## src/rtl/code_lock_pkg.sv

```systemverilog
// code_lock_pkg
//   Shared definitions for the combination-lock sequencer and its display driver:
//   the state encoding (enum plus plain numeric constants) and a width helper
//   for the shared down-counter.
package code_lock_pkg;

  typedef enum logic [2:0] {
    ST_IDLE    = 3'd0,
    ST_ARM1    = 3'd1,
    ST_ARM2    = 3'd2,
    ST_VERIFY  = 3'd3,
    ST_OPEN    = 3'd4,
    ST_LOCKOUT = 3'd5
  } state_t;

  localparam logic [2:0] STATE_IDLE    = 3'd0;
  localparam logic [2:0] STATE_ARM1    = 3'd1;
  localparam logic [2:0] STATE_ARM2    = 3'd2;
  localparam logic [2:0] STATE_VERIFY  = 3'd3;
  localparam logic [2:0] STATE_OPEN    = 3'd4;
  localparam logic [2:0] STATE_LOCKOUT = 3'd5;

  // Bits needed to hold (max(a,b) - 1); never less than one bit.
  function automatic int unsigned timer_width(input int unsigned a, input int unsigned b);
    int unsigned m;
    m = (a > b) ? a : b;
    return (m <= 1) ? 1 : $clog2(m);
  endfunction

endpackage

```

## src/rtl/code_lock_controller_timer.sv

```systemverilog
// code_lock_timer
//   Loadable down-counter with a zero flag. Decrement saturates at zero.
// Ports
//   clk, rst_n  clock, asynchronous active-low reset
//   load        load load_value this cycle (has priority over dec)
//   load_value  value to load
//   dec         decrement by one when nonzero
//   zero        count is zero
module code_lock_timer #(
  parameter int unsigned W = 10
) (
  input  logic         clk,
  input  logic         rst_n,
  input  logic         load,
  input  logic [W-1:0] load_value,
  input  logic         dec,
  output logic         zero
);

  logic [W-1:0] count;

  always_ff @(posedge clk or negedge rst_n) begin
    if (!rst_n) begin
      count <= '0;
    end else if (load) begin
      count <= load_value;
    end else if (dec && (count != '0)) begin
      count <= count - 1'b1;
    end
  end

  assign zero = (count == '0);

endmodule

```

## src/rtl/code_lock_controller.sv

```systemverilog
// code_lock_controller
//   Combination-lock sequencer: IDLE->ARM1->ARM2->VERIFY on button_next strobes,
//   compares NUM_DIGITS shown digits against the password, counts consecutive
//   failures, holds LOCKOUT for LOCKOUT_CYCLES clocks after MAX_ATTEMPTS failures.
//   Optional macro CODE_LOCK_AUTO_RELOCK_EN: OPEN relocks to IDLE after
//   UNLOCK_CYCLES clocks without a press.
// Ports
//   clk, rst_n       clock, asynchronous active-low reset
//   button_next      one-cycle debounced strobe
//   digits_showing   displayed digits, digit k at [k*DIGIT_W +: DIGIT_W]
//   digits_password  password digits, same packing
//   state            current state (0 IDLE .. 5 LOCKOUT)
//   unlocked         state == OPEN
//   locked_out       state == LOCKOUT
//   attempts_left    MAX_ATTEMPTS minus current failure count
//   fail_pulse       one-cycle pulse per mismatched VERIFY press
module code_lock_controller
  import code_lock_pkg::*;
#(
  parameter int unsigned NUM_DIGITS     = 8,
  parameter int unsigned DIGIT_W        = 4,
  parameter int unsigned MAX_ATTEMPTS   = 3,
  parameter int unsigned LOCKOUT_CYCLES = 1000,
  parameter int unsigned UNLOCK_CYCLES  = 500
) (
  input  logic                                 clk,
  input  logic                                 rst_n,
  input  logic                                 button_next,
  input  logic [NUM_DIGITS*DIGIT_W-1:0]        digits_showing,
  input  logic [NUM_DIGITS*DIGIT_W-1:0]        digits_password,
  output logic [2:0]                           state,
  output logic                                 unlocked,
  output logic                                 locked_out,
  output logic [$clog2(MAX_ATTEMPTS+1)-1:0]    attempts_left,
  output logic                                 fail_pulse
);

  localparam int unsigned AW = $clog2(MAX_ATTEMPTS + 1);
  localparam int unsigned TW = timer_width(LOCKOUT_CYCLES, UNLOCK_CYCLES);
  localparam logic [AW-1:0] MAX_A       = AW'(MAX_ATTEMPTS);
  localparam logic [TW-1:0] LOCK_LOAD   = TW'(LOCKOUT_CYCLES - 1);
  localparam logic [TW-1:0] UNLOCK_LOAD = TW'(UNLOCK_CYCLES - 1);

  state_t          state_q, state_d;
  logic [AW-1:0]   fails_q, fails_d, fails_inc;
  logic            fail_pulse_q, fail_pulse_d;
  logic            timer_load, timer_dec, timer_zero;
  logic [TW-1:0]   timer_value;
  logic [NUM_DIGITS-1:0] digit_eq;
  logic            code_match;

  for (genvar k = 0; k < NUM_DIGITS; k++) begin : g_cmp
    assign digit_eq[k] = (digits_showing[k*DIGIT_W +: DIGIT_W] ==
                          digits_password[k*DIGIT_W +: DIGIT_W]);
  end
  assign code_match = &digit_eq;

  code_lock_timer #(.W(TW)) u_timer (
    .clk        (clk),
    .rst_n      (rst_n),
    .load       (timer_load),
    .load_value (timer_value),
    .dec        (timer_dec),
    .zero       (timer_zero)
  );

  assign fails_inc = fails_q + AW'(1);

  always_comb begin
    state_d      = state_q;
    fails_d      = fails_q;
    fail_pulse_d = 1'b0;
    timer_load   = 1'b0;
    timer_value  = '0;
    timer_dec    = 1'b0;
    case (state_q)
      ST_IDLE:   if (button_next) state_d = ST_ARM1;
      ST_ARM1:   if (button_next) state_d = ST_ARM2;
      ST_ARM2:   if (button_next) state_d = ST_VERIFY;
      ST_VERIFY: begin
        if (button_next) begin
          if (code_match) begin
            state_d     = ST_OPEN;
            fails_d     = '0;
            timer_load  = 1'b1;
            timer_value = UNLOCK_LOAD;
          end else begin
            fail_pulse_d = 1'b1;
            fails_d      = fails_inc;
            if (fails_inc == MAX_A) begin
              state_d     = ST_LOCKOUT;
              timer_load  = 1'b1;
              timer_value = LOCK_LOAD;
            end
          end
        end
      end
      ST_OPEN: begin
`ifdef CODE_LOCK_AUTO_RELOCK_EN
        timer_dec = 1'b1;
        if (timer_zero || button_next) state_d = ST_IDLE;
`else
        if (button_next) state_d = ST_IDLE;
`endif
      end
      ST_LOCKOUT: begin
        // Expiry takes precedence; presses are never looked at here.
        if (timer_zero) begin
          state_d = ST_IDLE;
          fails_d = '0;
        end else begin
          timer_dec = 1'b1;
        end
      end
      default: state_d = ST_IDLE;
    endcase
  end

  always_ff @(posedge clk or negedge rst_n) begin
    if (!rst_n) begin
      state_q      <= ST_IDLE;
      fails_q      <= '0;
      fail_pulse_q <= 1'b0;
    end else begin
      state_q      <= state_d;
      fails_q      <= fails_d;
      fail_pulse_q <= fail_pulse_d;
    end
  end

  assign state         = state_q;
  assign unlocked      = (state_q == ST_OPEN);
  assign locked_out    = (state_q == ST_LOCKOUT);
  assign attempts_left = MAX_A - fails_q;
  assign fail_pulse    = fail_pulse_q;

endmodule

```

## config.mk

```make
export PLATFORM = asap7
export DESIGN_NAME = code_lock_controller
export DESIGN_NICKNAME = d
export VERILOG_FILES = /design/src/rtl/code_lock_pkg.sv /design/src/rtl/code_lock_controller_timer.sv /design/src/rtl/code_lock_controller.sv
export SDC_FILE = /design/constraint.sdc
export NUM_CORES = 1
export LEC_CHECK = 0
export BUFFER_PORTS_ARGS = -buffer_cell BUFx2_ASAP7_75t_R
export CAP_MARGIN = 20
export CORE_MARGIN = 1
export CORE_UTILIZATION = 30
export CORNER = WC
export DETAILED_ROUTE_END_ITERATION = 6
export SLEW_MARGIN = 10
export SYNTH_ARGS = -nofsm -noshare
export SYNTH_HDL_FRONTEND = slang
export SYNTH_SLANG_ARGS = --single-unit
```

## constraint.sdc

```tcl
# times in ps, capacitances in fF
create_clock -name clk -period 567 [get_ports clk]
set_input_delay 56.7 -clock clk [delete_from_list [all_inputs] [get_ports clk]]
set_output_delay 56.7 -clock clk [all_outputs]
set_load 0.5 [all_outputs]
```

# ---- Yosys cells after proc, flatten, opt, wreduce, memory -nomap -nowiden
# Cells that the tools add are included.
dict set report op_classes {
  addsub 3
  n_eq_ne 21
  mux 28
  n_reduce_logical 9
}
# cell n
set op_table {}
lappend op_table {{two-way mux 10 bit} 6}
lappend op_table {{== test 4 bit} 8}
lappend op_table {{two-way mux 3 bit} 8}
lappend op_table {{case mux 3 bit (6 select lines)} 1}
lappend op_table {{zero test 10 bit} 1}
lappend op_table {{inequality test 2 bit (second input constant)} 5}
lappend op_table {{nonzero test 10 bit} 1}
lappend op_table {{subtractor 10 x 1 -> 10 bit (second input constant)} 1}
lappend op_table {{two-way mux 1 bit} 9}
lappend op_table {{AND reduction 8 bit} 1}
lappend op_table {{AND reduction 7 bit} 1}
lappend op_table {{== test 3 x 2 -> 1 bit (second input constant)} 2}
lappend op_table {{== test 3 bit (second input constant)} 2}
lappend op_table {{two-way mux 2 bit} 3}
lappend op_table {{case mux 2 bit (2 select lines)} 1}
lappend op_table {{nonzero test 2 bit} 2}
lappend op_table {{== test 3 x 1 -> 1 bit (second input constant)} 1}
lappend op_table {{zero test 3 bit} 1}
lappend op_table {{inequality test 3 bit (second input constant)} 1}
lappend op_table {{AND reduction 3 bit} 1}
lappend op_table {{adder 2 x 1 -> 2 bit (second input constant)} 1}
lappend op_table {{== test 2 bit (second input constant)} 1}
lappend op_table {{inequality test 2 x 1 -> 1 bit (second input constant)} 1}
lappend op_table {{subtractor 2 bit (first input constant)} 1}
lappend op_table {{logical AND 1 bit} 1}
dict set report word_totals {
  register_bits 16
}

# ---- Longest topological paths before layout
# Gate-level depths: netlist of run 1.
dict set report depth {
  depth_word 7
  mapped_depth 9
  depth_no_buf 7
}

# ---- Cells and area by module
# Synthesis of run 1 repeated with hierarchy kept, for this count alone.
dict set report hier_totals {
  hier_cells 159
  hier_area_um2 22.147
}
# module n_inst cells_each area_each_um2 seq_area_each_um2
set modules_own_cells {}
lappend modules_own_cells {code_lock_controller 1 86 11.591 2.274}
lappend modules_own_cells {code_lock_timer 1 73 10.556 3.791}

# ---- Worst setup path before layout of run 1
# Ideal clock, no wire load.
dict set report synth_timing {
  path_kind {register to register}
  from {register u_timer.count[0]}
  to {register state_q[1], in the netlist state[1]}
  arrival_time_ps 423.6
  required_ps 556.4
  setup_slack_ps 132.8
  stages_incl_launch_ff 8
  synth_period_minus_slack_ps 434.2
  cell_sequence {DFFASRHQNx1 -> AND4x1 -> AND4x1 -> AOI21x1 -> AO21x1 -> OR3x1 -> OA211x2 -> BUFx6f}
}
dict set report synth_between {
  elab_chain_cells 3
}
# item line_no
set synth_lines {}
lappend synth_lines {{from (decl)} code_lock_controller_timer.sv:20} ;# logic [W-1:0] count;
lappend synth_lines {{from (signal assigned)} code_lock_controller_timer.sv:26} ;# count <= load_value;
lappend synth_lines {{from (signal assigned)} code_lock_controller_timer.sv:28} ;# count <= count - 1'b1;
lappend synth_lines {{zero test 10 bit} code_lock_controller_timer.sv:32} ;# assign zero = (count == '0);
lappend synth_lines {{inequality test 2 x 1 -> 1 bit (no line)} -}
lappend synth_lines {{AND reduction 7 bit (no line)} -}
lappend synth_lines {{to (signal assigned)} code_lock_controller.sv:125} ;# state_q <= state_d;
lappend synth_lines {{to (decl)} code_lock_controller.sv:44} ;# state_t state_q, state_d;
# No other way between the ends.
# A chain may end at the register's enable or synchronous reset.

# ---- Worst setup path in the final report of run 1
dict set report layout_timing {
  from {register state_q[1], in the netlist state[1]}
  to {register u_timer.count[6]}
}
dict set report layout_between {
  elab_chain_cells 4
  elab_cells_between_ends 8
}
# item line_no
set layout_lines {}
lappend layout_lines {{== test 3 bit} code_lock_controller.sv:76} ;# case (state_q)
lappend layout_lines {{two-way mux 1 bit} code_lock_controller.sv:76}
lappend layout_lines {{logical AND 1 bit} code_lock_controller_timer.sv:27} ;# end else if (dec && (count != '0)) begin
lappend layout_lines {{nonzero test 2 bit (no line)} -}
# Parallel ways exist; a longest one is shown, timed or not.

==> reports/qor.yml, run 1 <==
relSlewSlack: 0.652
max-cap-violations: 0
tritoncts: "built"
rr_startpoint: "state[1]"
p_total_w: 0.000132
crit_end: "u_timer.count[6]"
cts-root-buf: "BUFx2"
hold_viol: 0
setup_viol: 0
drive_gt1_frac: 0.617
worst_pin_slew_ps: 111
path_max_fanout: 10
grt_max_degree: 17
r2r_cells: 7
ios: 75
crit_path_end_kind: "flip-flop"
worstPathCellList: "INVx2 > OR3x1 > AOI21x1 > AND2x2 > AND3x1 > XNOR2x2 > OR2x2"
grt_pass1_vias: 1559
fin_skew_ps: 4.90
ir_worst_vdd_uv: 1070
clockBufferDepth: 2
period_minus_slack_ps: 468
cp-start-kind: "flip-flop"
crit_type: "flip-flop to flip-flop"
antenna_left: 0
cts_resized: 0
max_freq_mhz: 2140
fin_nets: 290
drt_wl_total_um: 411
cts.sinks: 16
viasPerCell: 5.27
die_height_um: 10.1
clk_pin_slew_ps: 46
place_ws_ps: 107
place_congestion: 0.543
m3_usage: 0.0954
crit_path_max_incr_delay_ps: 128
antenna_cells: 0
dp_hpwl_um: 356
placed_cells: 275
crit_slowest_cell: "DFFASRHQNx1"
final.setup.tns_ps: 0
use_m4: 0.0572
grt_overflow_total: 0
dieArea_sq_um: 101
coreArea_sq_um: 62.6
final_cells: 280
ys_types: 26
r2r_slack_ps: 99
groute.usage.overall: 0.0532
initial_core_util: 0.312
power_leakage_nw: 280
remaining_drc_errors: 0
rsz0062_at_grt: "false"
worstPathArrival_ps: 531
synth_cells: 130
die_w_um: 10.1
htreeDepth: 1
rr_endpoint: "u_timer.count[6]"
first_pass_iters: 2
use_m2: 0.0991
period_share: 0.825
ys_seq_area_frac: 0.311
portBuffers: 74
min_path_type: "primary input to async pin"
syn_area_per_cell_sq_um: 0.150
grt_pass1_wl_um: 694
dr_total_vias: 1475
wl_per_cell_um: 1.47
layout_setup_ws_ps: 99.3
first_iter_violations: 8
ys_seq_elements: 16
yosysWarnings: 1
cts_buffers: 3
clk_latency_ps: 65
syn_area_sq_um: 19.5
status: "completed"
final-max-slew-violation-count: 0
num_rows: 29
busiest_layer: "M2"
cp-startpoint: "state[1]"
area_delta_synth_final_pct: 40.4
cellPowerDensity_mw_per_mm2: 4830
critPathRequiredTime_ps: 631
==> sequential cells by signal (all words and copies together), names as in the netlist <==
name	cells
u_timer.count	10
fails_q	2
state	3
fail_pulse	1
==> layout make-up <==
cell class	instances	area (sq um)
Fill cell	317	35.2
Clock buffer	4	0.394
Sequential cell	16	6.07
Tap cell	58	1.69
Timing Repair Buffer	76	5.54
Multi-Input combinational cell	102	12.6
Tie cell	16	0.700
Inverter	8	0.365
==> worst max-delay path: cells and delay by family, from the launching register on <==
kind	cells	cell delay, ps
simple gates	4	189
buf+inv	1	30
compound gates	1	65
xor+xnor	1	53
flops	1	128
==> routing by layer <==
layer,wire (um),vias up
M7,0,-
M6,0,0
M5,12,0
M4,81,19
M3,177,118
M2,139,739
M1,-,599
==> worst min path at each step <==
stage	startpoint	to	slack, ps	cells after the start
6_report	rst_n	u_timer.count[8]	17	2
5_1_grt	rst_n	fail_pulse	15	2
4_1_cts	rst_n	u_timer.count[9]	15	2
3_5_place_dp	rst_n	u_timer.count[6]	78	1
3_3_place_gp	rst_n	u_timer.count[8]	78	1
2_1_floorplan	rst_n	fail_pulse	28	0
==> placed cells by master, fill, tap and decap left out, types with 2 or more instances in the layout <==
cell type	Yosys	layout
XNOR2x2	35	35
XOR2x2	2	2
OR3x1	3	3
AND2x2	6	6
XNOR2x1	4	4
AO21x1	4	4
NOR2x1	4	4
NAND2x1	3	3
AND4x1	10	10
OAI21x1	3	3
DFFASRHQNx1	16	16
OA21x2	5	5
AND3x1	10	10
TIEHIx1	1	16
INVx1	7	7
BUFx2	0	79
OR2x2	5	5
AND5x1	2	2
==> cells by family (layout without fill, tap and decap cells) <==
logic type      Yosys count  after routing  share of synthesized area
xor+xnor                 41             41                      0.340
simple gates             44             44                      0.212
buf+inv                  11             88                     0.0396
compound gates           17             17                     0.0949
other cells               1             16                    0.00224
flops                    16             16                      0.311
==> timing repair <==
action                                  4_1_cts  5_1_grt
setup buffers                                 0        0
endpoints found under the hold margin        16        0
endpoints found under the setup margin        0        0
hold buffers                                  1        0
==> through the flow <==
step	hold slack (ps)	area, sq um	util
CTS	14.8	27.4	0.438
floorplan	28.5	20.2	-
detailed placement	78.4	26.9	0.430
global route	14.9	27.4	0.438
finish	16.6	27.4	0.438
global placement	77.8	26.9	0.430
==> Yosys cell counts (all sizes together) <==
| cell type | number | area share |
|---|---|---|
| OA211 | 1 | 0.0060 |
| NOR2 | 4 | 0.018 |
| INV | 8 | 0.019 |
| OAI21 | 3 | 0.018 |
| AND3 | 10 | 0.045 |
| AND5 | 2 | 0.012 |
| OR2 | 6 | 0.031 |
| XNOR2 | 39 | 0.32 |
| AOI211 | 1 | 0.0090 |
| AOI21 | 1 | 0.0060 |
| AND2 | 6 | 0.027 |
| AND4 | 10 | 0.052 |
| OA21 | 5 | 0.026 |
| XOR2 | 2 | 0.016 |
| AO21 | 5 | 0.023 |
| DFFASRHQN | 16 | 0.31 |
| OR3 | 3 | 0.013 |
| AO22 | 1 | 0.0067 |
| TIEHI | 1 | 0.0022 |
| BUF | 3 | 0.021 |
| NAND2 | 3 | 0.013 |
==> power breakdown <==
part,internal (W),switching (W),leakage [nW]
clock network,0.00000888,0.00000859,6.13
logic,0.0000399,0.0000215,233
registers,0.0000408,0.0000123,41.4
total,0.0000896,0.0000424,280
No activity file was read; power rests on OpenSTA's default activity.
==> run 2, diff against run 1 <==
Settings changed: ABC_AREA from default to 1.
Clock period 567 ps to 440 ps, I/O delays scaled along.
==> run 2 against run 1 <==
  * Critical path depth is 2 higher
  * Fmax is 11% higher
  * Die area is 47% higher
  * Synthesized area is 60% higher
  * Via count is 43% higher
  * Clock skew is 0.58 ps higher
  * Routed wire length is 33% higher
  * Cell area is 47% higher
  * Global-route usage is 0.65 points lower
  * Total power is 91% higher
  * Non-clock buffer count is 9 higher
  * Largest cell class unchanged
  * Largest power group unchanged
==> reports/qor.yml, run 2 <==
worstPathArrival_ps: 468
relSlewSlack: 0.605
antenna_cells: 0
antenna_left: 0
cts.sinks: 16
yosys.area.top_type: "DFFASRHQNx1"
status: "completed"
max-cap-violations: 0
grt_max_degree: 17
rr_startpoint: "u_timer.count[1]"
regMostFlops: "u_timer.count"
wl_per_cell_um: 1.32
cts_buffers: 3
drive_gt1_frac: 0.509
syn_area_sq_um: 31.1
first_pass_iters: 3
power_leakage_nw: 396
grt_overflow_total: 0
worstPathCellList: "NAND2x2 > NOR2x2 > NAND3x2 > NOR2x2 > AND2x4 > AOI21x1 > BUFx3 > OA21x2 > AO21x1"
worst_pin_slew_ps: 126
path_max_fanout: 5
period_share: 0.958
remaining_drc_errors: 0
ios: 75
p_total_w: 0.000253
grt_pass1_vias: 2271
crit_slowest_cell: "DFFASRHQNx1"
grt_pass1_wl_um: 922
r2r_slack_ps: 18
synth.area.top_cells: "DFFASRHQNx1 19%, XOR2x2 19%, XNOR2x2 15%"
fin_skew_ps: 5.48
ys.flop_type: "DFFASRHQNx1"
first_iter_violations: 38
rr_endpoint: "u_timer.count[3]"
seq_area_sq_um: 6.07
post-synth-top-count-cell: "NAND2x1"
die_w_um: 12.2
initial_core_util: 0.307
dr_total_vias: 2110
yosysWarnings: 1
cp-start-kind: "flip-flop"
cellPowerDensity_mw_per_mm2: 6270
synth_cells: 238
r2r_cells: 9
dp_hpwl_um: 502
fin_nets: 408
max_freq_mhz: 2370
critPathRequiredTime_ps: 486
crit_path_max_incr_delay_ps: 114
ir_worst_vdd_uv: 3120
ys_seq_elements: 16
ys_seq_area_frac: 0.195
period_minus_slack_ps: 422
synth_common_cells: "46 x NAND2x1, 38 x NOR2x1, 36 x XOR2x2, 30 x XNOR2x2, 16 x DFFASRHQNx1"
clk_latency_ps: 66
min_path_type: "primary input to async pin"
crit_type: "flip-flop to flip-flop"
die_height_um: 12.2
dieArea_sq_um: 148
crit_path_end_kind: "flip-flop"
final_cells: 414
groute.usage.overall: 0.0467
ys_types: 25
final_common_cell: "BUFx2"
most-common-layout-cells: "87 x BUFx2, 46 x NAND2x1, 38 x NOR2x1"
drt_wl_total_um: 547
portBuffers: 74
clockBufferDepth: 2
async_flop_share: 1.00
clk_pin_slew_ps: 47
placed_cells: 407
path_common_cell: "NOR2x2"
final.setup.tns_ps: 0
htreeDepth: 1
num_rows: 37
largest_reg_flops: 10
n_fill_cell: 534
final-max-slew-violation-count: 0
place_congestion: 0.530
hold_viol: 0
rsz0062_at_grt: "false"
viasPerCell: 5.10
area_delta_synth_final_pct: 29.5
tritoncts: "built"
multi_input_area_sq_um: 24.0
coreArea_sq_um: 101
cts-root-buf: "BUFx2"
setup_viol: 0
syn_area_per_cell_sq_um: 0.131
synth_top_area_share: 0.195
[run 2: per-layer routing]
layer | GRT usage | wire (um) | vias up
M2 | 0.0985 | 208 | 1040
M6 | 0 | 0 | 0
M3 | 0.0855 | 237 | 106
M5 | 0.0202 | 36 | 0
M1 | - | - | 927
M4 | 0.0265 | 64 | 37
M7 | 0 | 0 | -
[run 2: worst max-delay path: cells and delay by family (launching register included)]
kind                   cells  cell delay (ps)
AOI/OAI and AO/OA          3               81
buffers and inverters      1               41
DFF                        1              114
and+or+nand+nor            5              164
[run 2: cells by family after synthesis]
logic type      after synthesis  share of synthesized area
simple gates                102                      0.303
other cells                   1                    0.00141
buf+inv                      19                     0.0337
flops                        16                      0.195
xor+xnor                     66                      0.340
compound gates               34                      0.127
[run 2: timing repair]
item	4_1_cts	5_1_grt
endpoints found under the hold margin	16	0
resized for setup	0	2
hold buffers	1	0
setup buffers	0	2
setup endpoints to repair	0	4
[run 2: worst max path at each step]
stage,from,end,slack [ps]
6_report,u_timer.count[1],u_timer.count[3],18
5_1_grt,u_timer.count[1],state[0],2
4_1_cts,u_timer.count[1],u_timer.count[3],9
3_5_place_dp,u_timer.count[1],u_timer.count[3],10
3_3_place_gp,u_timer.count[1],u_timer.count[3],14
2_1_floorplan,u_timer.count[0],u_timer.count[4],-12
[run 2: report_power, final]
group / internal [W] / total (W) / switching [W]
clock: 0.0000114 / 0.0000228 / 0.0000113
combinational: 0.0000785 / 0.000162 / 0.0000836
sequential: 0.0000534 / 0.0000676 / 0.0000142
total: 0.000143 / 0.000253 / 0.000109
[run 2: layout make-up]
| type | instances | share of cell area |
|---|---|---|
| multi-input cells | 202 | 0.595 |
| repair buffers | 85 | 0.154 |
| flip-flops and latches | 16 | 0.151 |
| well taps | 74 | 0.0535 |
| inverters | 17 | 0.0199 |
| tie cells | 16 | 0.0174 |
| clock buffers | 4 | 0.00977 |
[run 2: metrics by stage]
step	utilization	cell area, sq um	setup WS [ps]	hold WS [ps]
detailed placement	0.391	39.7	10.2	68.5
CTS	0.396	40.1	8.81	5.60
global placement	0.391	39.7	14.1	68.0
floorplan	-	31.8	-12.4	15.8
global route	0.397	40.3	1.94	1.78
finish	0.397	40.3	18.3	3.58
==> run 3, diff against run 2 <==
Settings changed: CORE_UTILIZATION 30 to 51, PLACE_DENSITY from default to 0.8.
==> run 3 against run 2 <==
  * Via count increased by 4.5%
  * Fmax grew 0.63%
  * Cell area is 1.2% lower
  * Utilization rose by 28 points
  * Flip-flop and latch count unchanged
  * Sequential power is essentially flat
  * Worst setup slack better by 2.6 ps
  * Clock-buffer cell count stayed put
  * Total power down 0.45%
  * Largest power group unchanged
==> reports/qor.yml, run 3 (synthesized netlist as in run 2, its figures left out) <==
seq_area_sq_um: 6.07
busiest_layer: "M2"
grt_overflow_total: 0
ios: 75
coreArea_sq_um: 58.8
cts_buffers: 3
groute.usage.overall: 0.0723
layout_setup_ws_ps: 21.0
most-common-layout-cells: "89 x BUFx2, 46 x NAND2x1, 38 x NOR2x1"
critPathRequiredTime_ps: 478
place_area_sq_um: 39.1
rr_startpoint: "u_timer.count[1]"
path_buf_inv: 0
swShare: 0.432
first_pass_iters: 3
crit_type: "flip-flop to flip-flop"
dr_total_vias: 2204
r2r_cells: 9
clockBufferDepth: 2
hold_viol: 0
final-max-slew-violation-count: 0
rsz0062_at_grt: "false"
r2r_slack_ps: 21
status: "completed"
fin_nets: 409
power_switching_w: 0.000109
regMostFlops: "u_timer.count"
initial_core_util: 0.530
final.setup.tns_ps: 0
crit_path_max_incr_delay_ps: 113
dieArea_sq_um: 96.3
path_max_fanout: 3
num_rows: 28
grt_max_degree: 17
multi_input_area_sq_um: 24.0
largest_reg_flops: 10
place_ws_ps: 14.2
antenna_cells: 0
p_clk_frac: 0.089
portBuffers: 74
cellPowerDensity_mw_per_mm2: 6320
rr_endpoint: "state[0]"
final_common_cell: "BUFx2"
place_congestion: 0.531
relSlewSlack: 0.631
n_fill_cell: 342
min_path_type: "primary input to async pin"
crit_path_end_kind: "flip-flop"
max-cap-violations: 0
power_leakage_nw: 398
tritoncts: "built"
die_w_um: 9.81
grt_pass1_vias: 2343
htreeDepth: 1
crit_slowest_cell: "DFFASRHQNx1"
first_iter_violations: 24
use_m2: 0.146
cts_resized: 0
cp_top_family: "simple AND/OR/NAND/NOR gates"
cts-root-buf: "BUFx2"
max_freq_mhz: 2390
cts.sinks: 16
setup_viol: 0
period_share: 0.952
clk_latency_ps: 66
area_delta_synth_final_pct: 27.9
worstPathArrival_ps: 457
utilization: 0.677
m3_usage: 0.138
dp_hpwl_um: 476
use_m4: 0.0314
wl_per_cell_um: 1.31
clk_pin_slew_ps: 47
p_int_w: 0.000143
period_minus_slack_ps: 419
antenna_left: 0
stdcell_area_sq_um: 39.8
worstPathCellList: "NAND2x2 > NOR2x2 > NAND3x2 > NOR2x2 > NAND3x1 > AOI21x1 > OAI21x1 > NOR2x1 > NOR2x1"
cp-start-kind: "flip-flop"
worst_pin_slew_ps: 118
seq_power_share: 0.270
drive_gt1_frac: 0.507
grt_pass1_wl_um: 935
ir_worst_vdd_uv: 2050
remaining_drc_errors: 0
fin_skew_ps: 6.65
holdWs_ps: 2.63
viasPerCell: 5.55
die_height_um: 9.81
drt_wl_total_um: 519
combPwrFrac: 0.642
==> run 3: layout make-up <==
cell class,instances,share of cell area
Sequential cell,16,0.152
Tap cell,56,0.0410
Inverter,17,0.0198
Tie cell,16,0.0176
Clock buffer,4,0.00989
Multi-Input combinational cell,202,0.602
Timing Repair Buffer,86,0.157
==> run 3: worst max path at each step <==
stage                           startpoint          endpoint  depth (start not counted)  slack [ps]
after floorplan           u_timer.count[0]  u_timer.count[4]                          9         -12
after global placement    u_timer.count[1]  u_timer.count[4]                          9          21
after detailed placement  u_timer.count[1]  u_timer.count[4]                          9          14
after CTS                 u_timer.count[1]  u_timer.count[7]                          8          12
after global routing      u_timer.count[1]          state[0]                          9           4
final                     u_timer.count[1]          state[0]                          9          21
==> run 3: power groups by stage <==
stage	sequential, W	clock [W]	combinational [W]
3_3_place_gp	0.0000686	0	0.000159
3_5_place_dp	0.0000690	0	0.000161
2_1_floorplan	0.0000679	0	0.000129
4_1_cts	0.0000679	0.0000225	0.000161
6_report	0.0000679	0.0000223	0.000162
5_1_grt	0.0000692	0.0000235	0.000170
==> run 3: stage by stage <==
step,cells,total power (W)
after detailed placement,389,0.000230
after floorplan,253,0.000197
after global routing,397,0.000263
after CTS,394,0.000252
final,397,0.000252
after global placement,389,0.000228
==> run 3: timing repair <==
action                     in CTS  in global routing
setup buffers                   0                  3
setup endpoints to repair       0                  6
hold buffers                    1                  0
hold endpoints to repair       16                  0
==> run 3: layer usage <==
metal	part of all wire	wire length (um)
M2	0.36	188
M3	0.45	232
M4	0.098	51
M5	0.087	45
M6	0	0
M7	0	0
==> run 3: worst register-to-register path, stage delays in order (launching register included) <==
cell         delay [ps]
DFFASRHQNx1         113
NAND2x2              35
NOR2x2               30
NAND3x2              30
NOR2x2               30
NAND3x1              37
AOI21x1              38
OAI21x1              31
NOR2x1               31
NOR2x1               18
